[src/rtl/dvp_cam_emulator.sv]
// dvp_cam_emulator: synthetic OV7670-style DVP camera source.
// Drives VSYNC / HREF / 8-bit data with RGB565 test patterns, two bytes per
// pixel, one byte per clk. It stands in for the camera pins so the capture
// path can run without a sensor.
// Optional feature: define DVP_SCROLL_EN to scroll patterns 0-2 left by one
// pixel per frame, using a 10-bit frame counter.
module dvp_cam_emulator #(
  parameter int H_ACTIVE = 640,  // pixels per active line, multiple of 8
  parameter int H_BLANK  = 144,  // HREF-low cycles after each line's data
  parameter int V_ACTIVE = 480,  // active lines per frame
  parameter int VS_LINES = 3,    // lines with VSYNC high at frame start
  parameter int V_BACK   = 17,   // blank lines between VSYNC and active
  parameter int V_FRONT  = 10    // blank lines after active
) (
  input  logic        clk,
  input  logic        reset,
  input  logic        en,
  input  logic [1:0]  pattern_sel,
  input  logic [15:0] solid_rgb,
  output logic        vsync,
  output logic        href,
  output logic [7:0]  data,
  output logic        busy,
  output logic        frame_done
);

  localparam int LINE_LEN  = 2 * H_ACTIVE + H_BLANK;
  localparam int HCNT_W    = $clog2(LINE_LEN);
  localparam int MAX_VA    = (VS_LINES > V_BACK) ? VS_LINES : V_BACK;
  localparam int MAX_VB    = (V_ACTIVE > V_FRONT) ? V_ACTIVE : V_FRONT;
  localparam int MAX_LINES = (MAX_VA > MAX_VB) ? MAX_VA : MAX_VB;
  localparam int LCNT_W    = (MAX_LINES > 1) ? $clog2(MAX_LINES) : 1;
  localparam int BAR_W     = H_ACTIVE / 8;

  typedef enum logic [2:0] {
    S_IDLE,
    S_VSYNC,
    S_VBACK,
    S_ACTIVE,
    S_VFRONT
  } state_t;

  state_t              state_q, state_d;
  logic [HCNT_W-1:0]   hcnt_q, hcnt_d;
  logic [LCNT_W-1:0]   lcnt_q, lcnt_d;
  logic [LCNT_W-1:0]   last_line_idx;
  logic                line_end;
  logic                last_line;
  logic                latch_inputs;
  logic [1:0]          sel_q;
  logic [15:0]         solid_q;
  logic [15:0]         px_x;
  logic [15:0]         px_xs;
  logic [15:0]         bar_idx;
  logic                y_bit3;
  logic [15:0]         pixel;

  assign line_end  = (hcnt_q == HCNT_W'(LINE_LEN - 1));
  assign last_line = (lcnt_q == last_line_idx);

  // Index of the final line of the current state, used to end the state.
  always_comb begin
    last_line_idx = '0;
    case (state_q)
      S_VSYNC:  last_line_idx = LCNT_W'(VS_LINES - 1);
      S_VBACK:  last_line_idx = LCNT_W'(V_BACK - 1);
      S_ACTIVE: last_line_idx = LCNT_W'(V_ACTIVE - 1);
      S_VFRONT: last_line_idx = LCNT_W'(V_FRONT - 1);
      default:  last_line_idx = '0;
    endcase
  end

  // State and counter registers; reset drops every output to 0 at once.
  // NOTE: sequential state uses non-blocking assignments so every register
  // samples the pre-edge values of the others, independent of block order.
  always_ff @(posedge clk or posedge reset) begin
    if (reset) begin
      state_q <= S_IDLE;
      hcnt_q  <= '0;
      lcnt_q  <= '0;
    end else begin
      state_q <= state_d;
      hcnt_q  <= hcnt_d;
      lcnt_q  <= lcnt_d;
    end
  end

  // Next-state logic: walk the frame line by line, chaining frames while en.
  // NOTE: every signal gets a default at the top of the block so no path
  // leaves it unassigned, which would otherwise infer a latch.
  always_comb begin
    state_d      = state_q;
    hcnt_d       = hcnt_q;
    lcnt_d       = lcnt_q;
    latch_inputs = 1'b0;
    if (state_q == S_IDLE) begin
      hcnt_d = '0;
      lcnt_d = '0;
      if (en) begin
        state_d      = S_VSYNC;
        latch_inputs = 1'b1;
      end
    end else begin
      hcnt_d = line_end ? '0 : hcnt_q + HCNT_W'(1);
      if (line_end) begin
        lcnt_d = last_line ? '0 : lcnt_q + LCNT_W'(1);
      end
      if (line_end && last_line) begin
        case (state_q)
          S_VSYNC:  state_d = S_VBACK;
          S_VBACK:  state_d = S_ACTIVE;
          S_ACTIVE: state_d = S_VFRONT;
          S_VFRONT: begin
            if (en) begin
              state_d      = S_VSYNC;
              latch_inputs = 1'b1;
            end else begin
              state_d = S_IDLE;
            end
          end
          default:  state_d = S_IDLE;
        endcase
      end
    end
  end

  // Pattern controls are captured only at frame start, so mid-frame changes
  // never disturb the frame in flight.
  always_ff @(posedge clk or posedge reset) begin
    if (reset) begin
      sel_q   <= 2'd0;
      solid_q <= 16'h0000;
    end else if (latch_inputs) begin
      sel_q   <= pattern_sel;
      solid_q <= solid_rgb;
    end
  end

  // Pixel column: two bytes per pixel.
  assign px_x = 16'(hcnt_q[HCNT_W-1:1]);

`ifdef DVP_SCROLL_EN
  logic [9:0] fc_q;

  // Frame counter advances once per completed frame and sets the scroll offset.
  always_ff @(posedge clk or posedge reset) begin
    if (reset) begin
      fc_q <= 10'd0;
    end else if (frame_done) begin
      fc_q <= fc_q + 10'd1;
    end
  end

  assign px_xs = (px_x + 16'(fc_q)) % 16'(H_ACTIVE);
`else
  assign px_xs = px_x;
`endif

  // Bit 3 of the active line index, for the checkerboard.
  assign y_bit3  = |(LCNT_W'(lcnt_q >> 3) & LCNT_W'(1));
  assign bar_idx = px_xs / 16'(BAR_W);

  // RGB565 colour of the current pixel for the latched pattern.
  always_comb begin
    pixel = 16'h0000;
    case (sel_q)
      2'd0: begin
        case (bar_idx)
          16'd0:   pixel = 16'hFFFF;
          16'd1:   pixel = 16'hFFE0;
          16'd2:   pixel = 16'h07FF;
          16'd3:   pixel = 16'h07E0;
          16'd4:   pixel = 16'hF81F;
          16'd5:   pixel = 16'hF800;
          16'd6:   pixel = 16'h001F;
          default: pixel = 16'h0000;
        endcase
      end
      2'd1:    pixel = {px_xs[4:0], px_xs[5:0], px_xs[4:0]};
      2'd2:    pixel = (px_xs[3] ^ y_bit3) ? 16'hFFFF : 16'h0000;
      default: pixel = solid_q;
    endcase
  end

  // Camera outputs decoded from the registered state and counters.
  always_comb begin
    vsync      = (state_q == S_VSYNC);
    busy       = (state_q != S_IDLE);
    href       = (state_q == S_ACTIVE) && (hcnt_q < HCNT_W'(2 * H_ACTIVE));
    frame_done = (state_q == S_VFRONT) && line_end && last_line;
    data       = 8'h00;
    if (href) begin
      data = hcnt_q[0] ? pixel[7:0] : pixel[15:8];
    end
  end

endmodule

[config.mk]
export PLATFORM = ihp-sg13g2
export DESIGN_NAME = dvp_cam_emulator
export DESIGN_NICKNAME = d
export VERILOG_FILES = /design/src/rtl/dvp_cam_emulator.sv
export SDC_FILE = /design/constraint.sdc
export NUM_CORES = 1
export LEC_CHECK = 0
export BUFFER_PORTS_ARGS = -buffer_cell sg13g2_buf_2
export CORE_MARGIN = 17
export CORE_UTILIZATION = 45
export DETAILED_ROUTE_END_ITERATION = 8
export SLEW_MARGIN = 20
export SYNTH_ARGS = -nofsm -noshare
export SYNTH_HDL_FRONTEND = slang
export SYNTH_SLANG_ARGS = --single-unit
[constraint.sdc]
create_clock -name clk -period 3.29 [get_ports clk]
set_input_delay 0.987 -clock clk [delete_from_list [all_inputs] [get_ports clk]]
set_output_delay 0.987 -clock clk [all_outputs]
set_load 0.05 [all_outputs]
==> flow_results.org <==
** Status
- Outcome :: complete, no violations

** Global route
- Global routing usage on Metal2 :: 16.40%
- Wire length of the first global-routing pass :: about 14,000 um
- Pin count of the biggest net entering global routing :: 9
- The total overflow left after global routing is 0.
- GRT busiest layer :: Metal2
- Global-route Metal4 utilization :: 0%
- Global Route Usage Sum :: around 6.6%
- The initial antenna violation count came to 0.
- For this run, global-route usage on Metal3 was measured as between 10% and 20%.
- Via count of the first global-routing pass :: roughly 2,300

** Critical path
- The setup path with the least slack is of type reg2out.
- Critical path's largest stage delay :: approximately 0.42 ns
- CP endpoint kind :: primary output
- The setup check on the worst reg-to-reg path leaves a slack of 1.09 ns.
- Total buffers and inverters traversed by the critical path :: 2
- STA classifies the critical path startpoint as a flip-flop.
- Cell type group with the largest total delay on the critical path :: compound AO/OA/AOI/OAI gates
- The slowest stage of the critical path belongs to the cell sg13g2_a221oi_1.
- Of all nets on the critical path, the largest fanout is 8.
- Traced cell by cell, the critical path runs through buf_1 -> nor2_1 -> a22oi_1 -> mux2_2 -> a221oi_1 -> nand2_1 -> nor4_1 -> buf_2.
- For the worst setup path, the data required time is 2.30 ns.
- Crit path DAT :: slightly below 2 ns

** Timing
- The worst path uses around nine tenths of the clock period.
- On the final layout, the worst clock skew is approximately 0.0077 ns.
- Static timing analysis puts the maximum clock frequency at roughly 340 MHz.
- The number of hold violations in the final report came to 0.
- Fin. max-slew vios :: 0
- Slew at the pin closest to its max-slew limit :: about 0.64 ns
- Max-fanout violation count :: 0
- For the finished layout, the period the worst path requires is just under 3 ns.
- Total negative slack for setup checks :: 0 ns
- The worst pin sits at a relative slew slack of 74.29%.
- Setup repair after global routing missed its margin :: false
- Setup violation total in the final timing report :: 0

** Finish
- The library cells used most frequently in the layout, excluding fill and tap cells, are sg13g2_dfrbpq_1 (41), sg13g2_buf_2 (32), sg13g2_a21oi_1 (30).
- Counting the fill cells in the layout gives between 500 and 600.
- Total inserted antenna cells :: 0
- Area growth, synth to finish :: 8.100%
- For this run, the number of standard cells in the final layout without fillers is between 300 and 400.
- The post-route netlist has 14.94% of its cells at a drive strength greater than 1.
- Leaving out fill and tap cells, the most frequent cell in the layout is sg13g2_dfrbpq_1.
- Layout Nets :: ~360

** Floorplanning
- In this run the count of I/O pins placed on the die edge is 33.
- During tapcell insertion the tool placed 0 well taps.
- Once the floorplan was initialized, standard cells occupied approximately 47% of the core.
- After floorplanning, the core was divided into 26 placement rows.
- The die covers around 0.019 mm2.
- Y dimension of the die :: between 100 and 150 um
- The region available for standard cell placement spans between 0.01 and 0.015 mm2.
- Chip width :: 136.5 um

** Routing
- Routed wire length on Metal4 :: roughly 190 um
- Using the TritonRoute via totals, the vias-per-cell ratio works out to about 6.4.
- Detailed routing inserted a total of ~2,200 vias.
- Number of search-and-repair iterations in the first detailed-routing pass :: 4
- Average detailed-routed wire length per instance :: 24.14 um
- Detailed routing placed a total of between 3000 and 4000 um of wire on Metal3.
- The count of nets left with antenna violations once routing finished came out at 0.
- In the final routing, the length of wire on Metal2 measures around 4400 um.
- Final routed DRC violation total :: 0
- Wires add up to between 8000 and 9000 um.
- For this block, the initial DRC count from the detailed router was roughly 110.

** Clock network
- Clock buffer count from CTS :: 9
- At the later pin of the worst-skew pair, clock insertion delay measures roughly 0.23 ns.
- In this run the clock root is driven by a sg13g2_buf_4.
- Clock tree synthesis found a total of a little over 40 sinks.
- TritonCTS clock tree :: built
- Register clock-pin slew on the reported worst setup and hold paths :: 0.05 ns
- The clock passes through at most 2 buffers.
- Resize count post-CTS :: 0
- Cts hold-fix bufs :: 0
- The number of setup buffers added after CTS is 0.
- The H-tree was split into 3 levels.

** Synth
- Sequential cell area fraction in the yosys report :: approximately 42%
- The synthesized design contains 41 register bits.
- Largest cells by area after synthesis :: sg13g2_dfrbpq_1 (42%), sg13g2_a21oi_1 (5.8%), sg13g2_o21ai_1 (4.8%)
- In this run the biggest area consumer among cell types represents 42.50% of the synthesized area.
- Post-Syn Instances :: a little under 300
- Predominant post-synthesis flop cell :: sg13g2_dfrbpq_1
- When the netlist entered floorplanning its net count stood at 317.
- For this run, the number of Yosys warnings is 1.
- Mapped Area :: 0.004727 mm2
- Mapped Avg Cell Area :: 15.97 um2
- The number of different library cells used by synthesis comes to 33.
- Biggest area consumer among synthesized cells :: sg13g2_dfrbpq_1

** Power
- The clock network burns about a quarter of the power.
- The share of total power dissipated in combinational logic is 1.7%.
- Net switching is 14.24% of the power.
- Max VDD drop :: ~1.3 mV
- Power density over cell area :: around 180 mW/mm2
- Cell internal power dissipation :: around 780 uW
- Register share of total power :: between 70% and 80%
- In this run the power spent charging and discharging nets is approximately 130 uW.
- Leakage :: 0.3241 uW

** Placed design
- Once placement completed, the tool counted placed cells totaling ~330.
- The congestion estimate from routability-driven global placement came to ~0.48.
- Input/output buffers :: 32
- Final HPWL DP :: around 6500 um

** Hold path
- In this run the worst hold path is classified as reg2reg.

** Flow run
- The tool flagged a number of max-cap violations equal to 0.
## cells in the mapped netlist (3+ instances only)
library cell	number
sg13g2_nand2_1	12
sg13g2_xnor2_1	5
sg13g2_nor2b_1	13
sg13g2_nand3_1	8
sg13g2_a21o_1	12
sg13g2_dfrbpq_1	41
sg13g2_nand4_1	3
sg13g2_mux2_2	10
sg13g2_nand3b_1	4
sg13g2_nor2_1	28
sg13g2_xor2_1	7
sg13g2_a221oi_1	7
sg13g2_inv_1	14
sg13g2_o21ai_1	25
sg13g2_or2_1	10
sg13g2_nand2b_1	6
sg13g2_a21oi_1	30
sg13g2_buf_8	3
sg13g2_and2_1	8
sg13g2_nor3_1	9
sg13g2_mux2_1	12
sg13g2_buf_1	10
sg13g2_nor4_1	4
## power groups by stage
stage / Combinational [uW] / Clock (uW) / Sequential [uW]
after floorplan: 4.66 / 0 / 674
after global routing: 17.0 / 260 / 664
final: 15.2 / 228 / 665
after detailed placement: 15.5 / 0 / 674
after global placement: 15.2 / 0 / 674
after CTS: 15.4 / 236 / 665
## state kept, by name, summed over array words and instances (netlist names)
register and flops:
lcnt_q 9, sel_q 2, state_q 3, solid_q 16
hcnt_q 11
## final cells by class
type                    instances  area [um2]  area share [%]
multi-input cells             223        2406           47.09
clock inverters                 7       38.10          0.7457
repair buffers                 54       450.0           8.807
inverters                      14       76.20           1.491
flip-flops and latches         41        2009           39.31
clock buffers                   9       130.6           2.557
## worst register-to-register path, stage delays in order (launching register included)
cell,delay (ns)
sg13g2_dfrbpq_1,0.21
sg13g2_buf_1,0.14
sg13g2_nand3b_1,0.19
sg13g2_mux2_1,0.18
sg13g2_or4_1,0.20
sg13g2_a221oi_1,0.26
sg13g2_o21ai_1,0.45
sg13g2_buf_1,0.27
sg13g2_mux2_2,0.19
## path summary, 6_finish.rpt
check | endpoint | cells after the start | from
worst max-delay path | frame_done | 8 | state_q[0]$_DFFE_PP0P_
worst min-delay path | state_q[2]$_DFFE_PP0P_ | 2 | state_q[2]$_DFFE_PP0P_
worst max register to register | solid_q[12]$_DFFE_PP0P_ | 8 | state_q[1]$_DFFE_PP0P_
worst min register to register | state_q[2]$_DFFE_PP0P_ | 2 | state_q[2]$_DFFE_PP0P_
max in group asynchronous | solid_q[2]$_DFFE_PP0P_ | 4 | reset
min in group asynchronous | solid_q[8]$_DFFE_PP0P_ | 2 | reset
## kinds of logic (layout without fill, tap and decap cells)
logic type                count (synthesis)  after routing  share of synthesized area, %
and+or+nand+nor                         112            112                         21.19
xor gates and xnor gates                 12             12                         3.685
buffers and inverters                    32             84                         6.603
DFF                                      41             41                         42.50
muxes                                    23             23                         9.635
AOI/OAI and AO/OA                        76             76                         16.39
## routing by layer
metal | share of wire, % | vias to the layer above
Metal1 | - | 1163
Metal2 | 52 | 1018
Metal3 | 45 | 36
Metal4 | 2.3 | 2
Metal5 | 0.071 | -
## through the flow
stage | total power [uW] | utilization [%] | instance area [um2] | setup slack, ns | hold slack (ns)
4_1_cts | 916.5 | 51.09 | 5109 | 0.3199 | 0.2970
5_1_grt | 940.2 | 51.09 | 5109 | 0.09641 | 0.3174
3_5_place_dp | 689.3 | 49.40 | 4941 | 0.5934 | 0.2835
6_report | 908.4 | 51.09 | 5109 | 0.3153 | 0.2963
2_1_floorplan | 678.8 | - | 4727 | 0.6383 | 0.2839
3_3_place_gp | 689.0 | 49.40 | 4941 | 0.6736 | 0.2835
Note: power is estimated with default switching activity, not from simulation.
